[src/rtl/mcycle_unit_if.sv]
`default_nettype none
// ============================================================================
//  Module      : mcycle_unit_if
//  Description : Start/Busy/Done handshake and operand/result bus of the
//                iterative multiply/divide unit.
//                master : requester (drives Start, MCycleOp, Operand1/2)
//                slave  : mcycle_unit (drives Result1/2, Busy, Done)
//                Start     - request, sampled only while the unit is idle
//                MCycleOp  - bit1: 0 mul / 1 div, bit0: 0 signed / 1 unsigned
//                Operand1  - multiplicand or dividend
//                Operand2  - multiplier or divisor
//                Result1   - product low half, or quotient
//                Result2   - product high half, or remainder
//                Busy      - operation in progress
//                Done      - one-cycle completion pulse
//                DivByZero - only with MCYCLE_DIV0_EN defined; pulses with
//                            Done for a divide by zero
//  Revision    : 1.0 - initial release
// ============================================================================
interface mcycle_unit_if #(
    parameter int WIDTH = 32
);
    logic             Start;
    logic [1:0]       MCycleOp;
    logic [WIDTH-1:0] Operand1;
    logic [WIDTH-1:0] Operand2;
    logic [WIDTH-1:0] Result1;
    logic [WIDTH-1:0] Result2;
    logic             Busy;
    logic             Done;
`ifdef MCYCLE_DIV0_EN
    logic             DivByZero;

    modport master (
        output Start, MCycleOp, Operand1, Operand2,
        input  Result1, Result2, Busy, Done, DivByZero
    );
    modport slave (
        input  Start, MCycleOp, Operand1, Operand2,
        output Result1, Result2, Busy, Done, DivByZero
    );
`else
    modport master (
        output Start, MCycleOp, Operand1, Operand2,
        input  Result1, Result2, Busy, Done
    );
    modport slave (
        input  Start, MCycleOp, Operand1, Operand2,
        output Result1, Result2, Busy, Done
    );
`endif
endinterface : mcycle_unit_if
`default_nettype wire

[src/rtl/mcycle_unit.sv]
`default_nettype none
// ============================================================================
//  Module      : mcycle_unit
//  Description : Parametrised iterative multiply/divide unit. Signed and
//                unsigned MUL (full 2*WIDTH product, radix-2 shift-add) and
//                DIV (restoring, one quotient bit per cycle, MSB first).
//                Start edge to Done edge is WIDTH+1 clocks.
//  Ports       : CLK    - rising-edge clock
//                RESETn - asynchronous active-low reset
//                bus    - mcycle_unit_if.slave (Start/MCycleOp/Operand1/2 in,
//                         Result1/2, Busy, Done [, DivByZero] out)
//  Options     : MCYCLE_DIV0_EN - adds DivByZero output; a divide by zero
//                skips the iteration phase and completes one edge after Start.
//  Revision    : 1.0 - initial release
// ============================================================================
module mcycle_unit #(
    parameter int WIDTH = 32
) (
    input  logic          CLK,
    input  logic          RESETn,
    mcycle_unit_if.slave  bus
);

    localparam int CNT_W = $clog2(WIDTH) + 1;

    typedef enum logic [1:0] {
        S_IDLE    = 2'd0,
        S_COMPUTE = 2'd1,
        S_FINISH  = 2'd2
    } state_t;

    state_t               state_q,  state_d;
    logic [CNT_W-1:0]     cnt_q,    cnt_d;
    // Multiply: {partial product high, remaining multiplier bits}.
    // Divide  : {partial remainder, dividend bits / quotient bits}.
    logic [2*WIDTH-1:0]   acc_q,    acc_d;
    // Multiplicand magnitude (mul) or divisor magnitude (div).
    logic [WIDTH-1:0]     opb_q,    opb_d;
    logic                 is_div_q, is_div_d;
    logic                 neg_q,    neg_d;     // product / quotient negative
    logic                 neg_r_q,  neg_r_d;   // remainder negative (dividend sign)
    logic                 div0_q,   div0_d;
    logic                 busy_q,   busy_d;
    logic                 done_q,   done_d;
    logic [WIDTH-1:0]     res1_q,   res1_d;
    logic [WIDTH-1:0]     res2_q,   res2_d;
`ifdef MCYCLE_DIV0_EN
    logic                 dz_q,     dz_d;
`endif

    // ------------------------------------------------------------------
    // Operand conditioning at the Start edge
    // ------------------------------------------------------------------
    logic                 w_signed;
    logic [WIDTH-1:0]     w_mag1;
    logic [WIDTH-1:0]     w_mag2;
    logic                 w_div0_in;

    assign w_signed  = ~bus.MCycleOp[0];
    assign w_mag1    = (w_signed && bus.Operand1[WIDTH-1]) ? -bus.Operand1 : bus.Operand1;
    assign w_mag2    = (w_signed && bus.Operand2[WIDTH-1]) ? -bus.Operand2 : bus.Operand2;
    assign w_div0_in = bus.MCycleOp[1] && (bus.Operand2 == {WIDTH{1'b0}});

    // ------------------------------------------------------------------
    // One iteration of each datapath
    // ------------------------------------------------------------------
    logic [WIDTH:0]       w_add;
    logic [2*WIDTH-1:0]   w_mul_next;
    logic [WIDTH:0]       w_rem;
    logic                 w_ge;
    logic [WIDTH-1:0]     w_diff;
    logic [2*WIDTH-1:0]   w_div_next;

    // Shift-add: conditionally add the multiplicand into the high half, then
    // shift the whole accumulator (including the carry) right by one.
    assign w_add      = {1'b0, acc_q[2*WIDTH-1:WIDTH]}
                      + {1'b0, (acc_q[0] ? opb_q : {WIDTH{1'b0}})};
    assign w_mul_next = {w_add, acc_q[WIDTH-1:1]};

    // Restoring divide: shift the next dividend bit into the remainder and
    // subtract the divisor if it fits. The remainder before the shift is
    // always below the divisor, so the difference fits in WIDTH bits.
    assign w_rem      = acc_q[2*WIDTH-1:WIDTH-1];
    assign w_ge       = (w_rem >= {1'b0, opb_q});
    assign w_diff     = w_rem[WIDTH-1:0] - opb_q;
    assign w_div_next = {(w_ge ? w_diff : w_rem[WIDTH-1:0]), acc_q[WIDTH-2:0], w_ge};

    // ------------------------------------------------------------------
    // Sign correction at FINISH
    // ------------------------------------------------------------------
    logic [2*WIDTH-1:0]   w_prod;
    logic [WIDTH-1:0]     w_quo;
    logic [WIDTH-1:0]     w_remf;

    assign w_prod = neg_q ? -acc_q : acc_q;
    // With a zero divisor every trial subtraction succeeds, so the remainder
    // register ends up holding the dividend magnitude; re-applying the
    // dividend sign restores the original Operand1.
    assign w_quo  = div0_q  ? {WIDTH{1'b1}}
                  : (neg_q  ? -acc_q[WIDTH-1:0] : acc_q[WIDTH-1:0]);
    assign w_remf = neg_r_q ? -acc_q[2*WIDTH-1:WIDTH] : acc_q[2*WIDTH-1:WIDTH];

    // ------------------------------------------------------------------
    // Next-state logic
    // ------------------------------------------------------------------
    always_comb begin
        state_d  = state_q;
        cnt_d    = cnt_q;
        acc_d    = acc_q;
        opb_d    = opb_q;
        is_div_d = is_div_q;
        neg_d    = neg_q;
        neg_r_d  = neg_r_q;
        div0_d   = div0_q;
        busy_d   = busy_q;
        done_d   = 1'b0;
        res1_d   = res1_q;
        res2_d   = res2_q;
`ifdef MCYCLE_DIV0_EN
        dz_d     = 1'b0;
`endif
        case (state_q)
            S_IDLE: begin
                if (bus.Start) begin
                    is_div_d = bus.MCycleOp[1];
                    neg_d    = w_signed && (bus.Operand1[WIDTH-1] ^ bus.Operand2[WIDTH-1]);
                    neg_r_d  = w_signed && bus.Operand1[WIDTH-1];
                    div0_d   = w_div0_in;
                    cnt_d    = {CNT_W{1'b0}};
                    busy_d   = 1'b1;
                    state_d  = S_COMPUTE;
                    if (bus.MCycleOp[1]) begin
                        acc_d = {{WIDTH{1'b0}}, w_mag1};
                        opb_d = w_mag2;
                    end else begin
                        acc_d = {{WIDTH{1'b0}}, w_mag2};
                        opb_d = w_mag1;
                    end
`ifdef MCYCLE_DIV0_EN
                    // Preload what the iterations would have produced and
                    // go straight to sign correction.
                    if (w_div0_in) begin
                        acc_d   = {w_mag1, {WIDTH{1'b1}}};
                        state_d = S_FINISH;
                    end
`endif
                end
            end
            S_COMPUTE: begin
                acc_d = is_div_q ? w_div_next : w_mul_next;
                cnt_d = cnt_q + 1'b1;
                if (cnt_q == CNT_W'(WIDTH - 1)) begin
                    state_d = S_FINISH;
                end
            end
            S_FINISH: begin
                if (is_div_q) begin
                    res1_d = w_quo;
                    res2_d = w_remf;
                end else begin
                    res1_d = w_prod[WIDTH-1:0];
                    res2_d = w_prod[2*WIDTH-1:WIDTH];
                end
                done_d  = 1'b1;
                busy_d  = 1'b0;
                state_d = S_IDLE;
`ifdef MCYCLE_DIV0_EN
                dz_d    = is_div_q && div0_q;
`endif
            end
            default: begin
                state_d = S_IDLE;
                busy_d  = 1'b0;
            end
        endcase
    end

    // ------------------------------------------------------------------
    // Registers
    // ------------------------------------------------------------------
    always_ff @(posedge CLK or negedge RESETn) begin
        if (!RESETn) begin
            state_q  <= S_IDLE;
            cnt_q    <= {CNT_W{1'b0}};
            acc_q    <= {(2*WIDTH){1'b0}};
            opb_q    <= {WIDTH{1'b0}};
            is_div_q <= 1'b0;
            neg_q    <= 1'b0;
            neg_r_q  <= 1'b0;
            div0_q   <= 1'b0;
            busy_q   <= 1'b0;
            done_q   <= 1'b0;
            res1_q   <= {WIDTH{1'b0}};
            res2_q   <= {WIDTH{1'b0}};
`ifdef MCYCLE_DIV0_EN
            dz_q     <= 1'b0;
`endif
        end else begin
            state_q  <= state_d;
            cnt_q    <= cnt_d;
            acc_q    <= acc_d;
            opb_q    <= opb_d;
            is_div_q <= is_div_d;
            neg_q    <= neg_d;
            neg_r_q  <= neg_r_d;
            div0_q   <= div0_d;
            busy_q   <= busy_d;
            done_q   <= done_d;
            res1_q   <= res1_d;
            res2_q   <= res2_d;
`ifdef MCYCLE_DIV0_EN
            dz_q     <= dz_d;
`endif
        end
    end

    assign bus.Result1   = res1_q;
    assign bus.Result2   = res2_q;
    assign bus.Busy      = busy_q;
    assign bus.Done      = done_q;
`ifdef MCYCLE_DIV0_EN
    assign bus.DivByZero = dz_q;
`endif

endmodule : mcycle_unit
`default_nettype wire

[src/flat_wrapper.sv]
// flat-port wrapper written by rule: the top's interface ports become plain ports
module mcycle_unit_flat 
#(
    parameter int WIDTH = 32
)
  (CLK, RESETn, bus_Start, bus_MCycleOp, bus_Operand1, bus_Operand2, bus_Result1, bus_Result2, bus_Busy, bus_Done);
  mcycle_unit_if #(.WIDTH(WIDTH)) bus_i ();
  input  logic CLK;
  input  logic RESETn;
  input wire logic [$bits(bus_i.Start)-1:0] bus_Start;
  input wire logic [$bits(bus_i.MCycleOp)-1:0] bus_MCycleOp;
  input wire logic [$bits(bus_i.Operand1)-1:0] bus_Operand1;
  input wire logic [$bits(bus_i.Operand2)-1:0] bus_Operand2;
  output wire logic [$bits(bus_i.Result1)-1:0] bus_Result1;
  output wire logic [$bits(bus_i.Result2)-1:0] bus_Result2;
  output wire logic [$bits(bus_i.Busy)-1:0] bus_Busy;
  output wire logic [$bits(bus_i.Done)-1:0] bus_Done;
  assign bus_i.Start = bus_Start;
  assign bus_i.MCycleOp = bus_MCycleOp;
  assign bus_i.Operand1 = bus_Operand1;
  assign bus_i.Operand2 = bus_Operand2;
  assign bus_Result1 = bus_i.Result1;
  assign bus_Result2 = bus_i.Result2;
  assign bus_Busy = bus_i.Busy;
  assign bus_Done = bus_i.Done;
  mcycle_unit #(.WIDTH(WIDTH)) u_core (.CLK(CLK), .RESETn(RESETn), .bus(bus_i));
endmodule
[config.mk]
export PLATFORM = asap7
export DESIGN_NAME = mcycle_unit_flat
export DESIGN_NICKNAME = d
export VERILOG_FILES = /design/src/rtl/mcycle_unit_if.sv /design/src/rtl/mcycle_unit.sv /design/src/flat_wrapper.sv
export SDC_FILE = /design/constraint.sdc
export NUM_CORES = 1
export LEC_CHECK = 0
export ABC_AREA = 1
export BUFFER_PORTS_ARGS = -buffer_cell BUFx3_ASAP7_75t_R
export CAP_MARGIN = 15
export CORE_MARGIN = 1.2
export CORE_UTILIZATION = 55
export CORNER = WC
export DETAILED_ROUTE_END_ITERATION = 12
export PLACE_DENSITY = 0.75
export SYNTH_ARGS = -nofsm -noshare
export SYNTH_HDL_FRONTEND = slang
export SYNTH_SLANG_ARGS = --single-unit
[constraint.sdc]
# times in ps, capacitances in fF
create_clock -name CLK -period 630 [get_ports CLK]
set_input_delay 126 -clock CLK [delete_from_list [all_inputs] [get_ports CLK]]
set_output_delay 126 -clock CLK [all_outputs]
set_load 5 [all_outputs]
[Word level (Yosys, flattened, before mapping)]
Cells that the tools add are included.
Storage, ports and cells
  flip-flop bits (word level): 174
  input port bits: 69
  output and inout bits: 66
  logic and storage cells: 63
Cells by class
  add/subtract/negate cells: 8
  $lt $le $gt $ge: 1
  equality and inequality tests: 5
  mux-type cells: 23
  bitwise logic cells: 3
  reduce and logical (&&, ||, !) cells: 11
Operators with widths (count)
  32-bit two-way mux: 11
  64-bit two-way mux: 3
  32-bit negation: 4
  64-bit one-hot mux with 2 select lines: 1
  64-bit negation: 1
  32-bit by 32-bit adder with 33-bit output: 1
  33-bit by 32-bit greater-or-equal comparator with 1-bit output: 1
  32-bit zero test: 1
  32-bit subtractor: 1
  6-bit one-hot mux with 2 select lines: 1
  2-bit AND reduction: 4
  6-bit by 1-bit adder with 6-bit output, second input constant: 1
  6-bit by 5-bit equality test with 1-bit output, second input constant: 1
  6-bit two-way mux: 1
  1-bit logical AND: 4
  2-bit two-way mux: 2
  2-bit one-hot mux with 2 select lines: 1
  2-bit by 1-bit equality test with 1-bit output, second input constant: 1
  2-bit equality test, second input constant: 1
  2-bit zero test: 1
  1-bit two-way mux: 2
  2-bit by 1-bit != test with 1-bit output, second input constant: 1
  2-bit != test, second input constant: 1
  1-bit NOT: 2
  other kinds (3): 3

[Depth between registers and ports, before layout]
  word-level depth: 6
  mapped depth: 17

[Worst setup path before layout]
OpenSTA, ideal clock, no wires.
  path kind: reg2reg
  from: register u_core.acc_q[0]
  to: register u_core.acc_q[53]
  setup time: 35.8 ps
  arrival time: 564.1 ps
  data required time: 594.2 ps
  path slack: 30.1 ps
  cell stages (with the launch flop): 16
  path buffers: 3
  cell sequence: DFFASRHQNx1 BUFx12f BUFx12f BUFx12f NOR2x1 INVx1 FAx1 NAND3x1 AOI21x1 AOI21x1 NOR2x1 OAI21x1 AND3x1 OA21x2 OAI21x1 NAND2x2
Between the ends
  longest elaborated chain between the ends: 4
RTL lines
  from (decl): line mcycle_unit.sv:36  | logic [2*WIDTH-1:0] acc_q, acc_d;
  from (signal assigned): line mcycle_unit.sv:185  | acc_q <= {(2*WIDTH){1'b0}};
  32-bit two-way mux: line mcycle_unit.sv:77  | + {1'b0, (acc_q[0] ? opb_q : {WIDTH{1'b0}})};
  32-bit by 32-bit adder with 33-bit output: line mcycle_unit.sv:77
  64-bit two-way mux: line mcycle_unit.sv:150  | acc_d = is_div_q ? w_div_next : w_mul_next;
  64-bit one-hot mux with 2 select lines: line mcycle_unit.sv:122  | case (state_q)
No other way between the ends.
A chain may end at the register's enable or synchronous reset.

[Worst setup path in the final report]
  from: register u_core.acc_q[0]
  to: register u_core.acc_q[50]
Same word-level chain as after synthesis.

==> flow_summary_export.csv <==
group,metric,value,unit
run_status,status,"complete, but fails checks",
run_status,violations,"negative setup slack",
run,cap_violations,0,
yosys,synth_top_area_frac,0.216,
place,pre_cts_slack,2.52,ps
hold_path,hold_class,"input pin to asynchronous set/reset pin",
critical_path,worstSetupEndpoint,"u_core.acc_q[50]",
floorplanning,die_area,674,um2
place,placement.io_buffers,134,
place,gp_congestion,0.673,
sta,setup_violations,10,
cells_and_area,drive_gt1_frac,0.301,
sta,hold_viol,0,
clocking,root_buffer,"BUFx8",
drt,drt-total-wl,8.35,mm
drt,drt_iter0_drc,569,
power,p_total,3.51,mW
yosys,synthDistinctLibCells,51,
drt,drtAntennaViolNets,0,
global_route,gr-usage-all-layers,0.147,
yosys,synth_common_cells,"INVx1 (360), NOR2x1 (287), NAND2x1 (273)",
critical_path,path_depth,14,
global_route,overflow,0,
floorplanning,start_util,0.559,
floorplanning,coreArea,545,um2
yosys,ys_seq_area_frac,0.216,
critical_path,r2r-start,"u_core.acc_q[0]",
sta,period_minus_slack,644,ps
critical_path,rr_endpoint,"u_core.acc_q[50]",
yosys,syn_area,305,um2
yosys,yosysWarnings,1,
drt,avgRoutedWirePerCell,2.59,um
cells_and_area,synthToLayoutAreaGrowth,12.7,%
critical_path,end_kind,"flop",
sta,grt_setup_unrepaired,"true",
critical_path,crit_buf_inv,3,
clocking,clk_pin_slew,23,ps
sta,finClkSkew,23.6,ps
sta,worst_slack,-13.8,ps
drt,vias_per_cell,7.67,
drt,vias,24700,
sta,tightest_slew,229,ps
critical_path,path_cells,"BUFx6f > BUFx4f > OR3x1 > NAND2x2 > NOR2x2 > BUFx2 > AOI21x1 > OAI21x1 > AOI21x1 > OAI21x1 > AND2x2 > NOR2x1 > AOI21x1 > OAI21x1",
yosys,post-synth-top-area-cell,"DFFASRHQNx1",
clocking,cts_buffer_depth,2,
clocking,clk_latency,133,ps
clocking,cts_made_buffers,17,
power,power_density,10200,mW/mm2
yosys,synth_area_per_cell,0.116,um2
cells_and_area,num_antenna_cells,0,
critical_path,start_kind,"flop",
sta,drv_slew,0,
clocking,cts_htree_levels,4,
clocking,cts.sinks,174,
global_route,grt_max_degree,72,
yosys,synth.area.top_cells,"DFFASRHQNx1 (22%), NOR2x1 (8.2%), NAND2x1 (7.8%)",
place,place_hpwl,6.94,mm
yosys,synth-seq-cells,174,
sta,post-route-period-util,1.02,
floorplanning,num_rows,86,
yosys,async_reset_ff_frac,1.00,
power,power.leakage,3650,nW
sta,max_freq,1550,MHz
critical_path,worst_r2r_path_depth,14,
critical_path,critical_path.slowest_cell,"DFFASRHQNx1",
critical_path,critPathMaxFanout,7,
floorplanning,num_io_pins,135,
critical_path,path_delay_family,"simple AND/OR/NAND/NOR gates",
cells_and_area,fin_util,0.631,
critical_path,setup.worst_path.start,"u_core.acc_q[0]",
drt,remaining_drc_errors,0,
floorplanning,die_y,26.0,um
critical_path,path_class,"flop to flop",
yosys,yosys_most_used_dff,"DFFASRHQNx1",
yosys,yosysMostFrequentCell,"INVx1",
critical_path,worst_ep_required_time,710,ps
clocking,cts_tree,"done",
drt,detail_route.first_pass.iterations,4,
global_route,grt_pass1_wl,12.3,mm
critical_path,r2r_slack,-14,ps
floorplanning,die_width,26.0,um
global_route,grt_pass1_vias,21900,
cells_and_area,fin_nets,3112,
power,peakVddDrop,4180,uV
critical_path,crit_arrival,724,ps
critical_path,max_stage_delay,107,ps
sta,slew_headroom,0.286,
yosys,syn_inst,2640,
## how the worst min path moves through the flow
stage | start | end | slack, ps | depth (start not counted)
2_1_floorplan | u_core.bus.Result2[15] | u_core.bus.Result2[15] | 79 | 1
3_3_place_gp | u_core.bus.Result2[4] | u_core.bus.Result2[4] | 83 | 1
3_5_place_dp | u_core.bus.Result2[4] | u_core.bus.Result2[4] | 84 | 1
4_1_cts | RESETn | u_core.opb_q[29] | 23 | 1
5_1_grt | bus_Operand1[0] | u_core.opb_q[0] | 24 | 2
6_report | RESETn | u_core.opb_q[29] | 26 | 1
## power breakdown
part	leakage [nW]	internal [mW]	total, mW	switching [mW]
combinational	3060	1.17	2.74	1.57
clock	155	0.161	0.297	0.136
sequential	432	0.355	0.473	0.117
## timing repair
action,in CTS,in global routing
setup buffers,1,37
cloned,0,3
setup endpoints to repair,4,27
pin swaps,0,44
gates resized for setup,0,38
hold buffers,0,0
## metal layers
metal | track usage | wire (um) | up-vias
M7 | 0 | 0 | -
M6 | 0 | 0 | 0
M5 | 0.0218 | 147 | 0
M4 | 0.0589 | 1400 | 140
M3 | 0.289 | 3980 | 2042
M2 | 0.346 | 2810 | 13400
M1 | - | - | 9206
## placed cells by master (no fill, tap or decap), drive strengths merged, types with 10 or more instances in the layout
cell type | synthesis | routed
BUF | 132 | 358
AND4 | 15 | 15
NAND3 | 30 | 30
AND2 | 139 | 139
OAI21 | 195 | 195
NAND2 | 309 | 309
AOI22 | 50 | 50
AND3 | 84 | 84
XNOR2 | 39 | 39
AO221 | 15 | 15
AO21 | 222 | 222
TIEHI | 1 | 174
NOR2 | 304 | 304
OR2 | 14 | 14
INV | 377 | 383
AOI21 | 191 | 191
DFFASRHQN | 174 | 174
OA21 | 124 | 124
OR3 | 41 | 41
OAI22 | 10 | 10
XOR2 | 124 | 124
## cell families (layout without fill, tap and decap cells)
family | Yosys count | count (layout) | share of synthesized area
fa+ha+maj | 4 | 4 | 0.00220
compound gates | 836 | 836 | 0.303
other cells | 1 | 174 | 0.000143
xor+xnor | 163 | 163 | 0.0860
buf+inv | 509 | 750 | 0.0971
simple gates | 953 | 953 | 0.296
flops | 174 | 174 | 0.216
## through the flow
step           cell area [um2]  setup TNS [ps]  hold WS (ps)  std cells
2_1_floorplan              313               0          79.2       2813
3_3_place_gp               330               0          82.8       3153
3_5_place_dp               330               0          83.9       3153
4_1_cts                    339               0          23.4       3186
5_1_grt                    344            -176          23.8       3226
6_report                   344           -67.3          26.0       3226
## state kept, by name, indices dropped and copies added (netlist names)
| name | count |
|---|---|
| u_core.bus.Result1 | 32 |
| u_core.neg_r_q | 1 |
| u_core.acc_q | 64 |
| u_core.bus.Result2 | 32 |
| u_core.neg_q | 1 |
| u_core.opb_q | 32 |
| u_core.bus.Busy | 1 |
| u_core.is_div_q | 1 |
| u_core.cnt_q | 6 |
| u_core.div0_q | 1 |
| u_core.state_q | 2 |
| u_core.bus.Done | 1 |
## cell type report
type                       count  area [um2]
fill                        2950         201
tap                          172        5.02
multi-input combinational   1956         210
tie                          174        7.61
inverter                     377        17.0
clock inverter                15        3.83
timing repair buffer         341        28.7
clock buffer                  17        5.31
sequential                   174        66.0
Power figures use the tool's default switching activity.
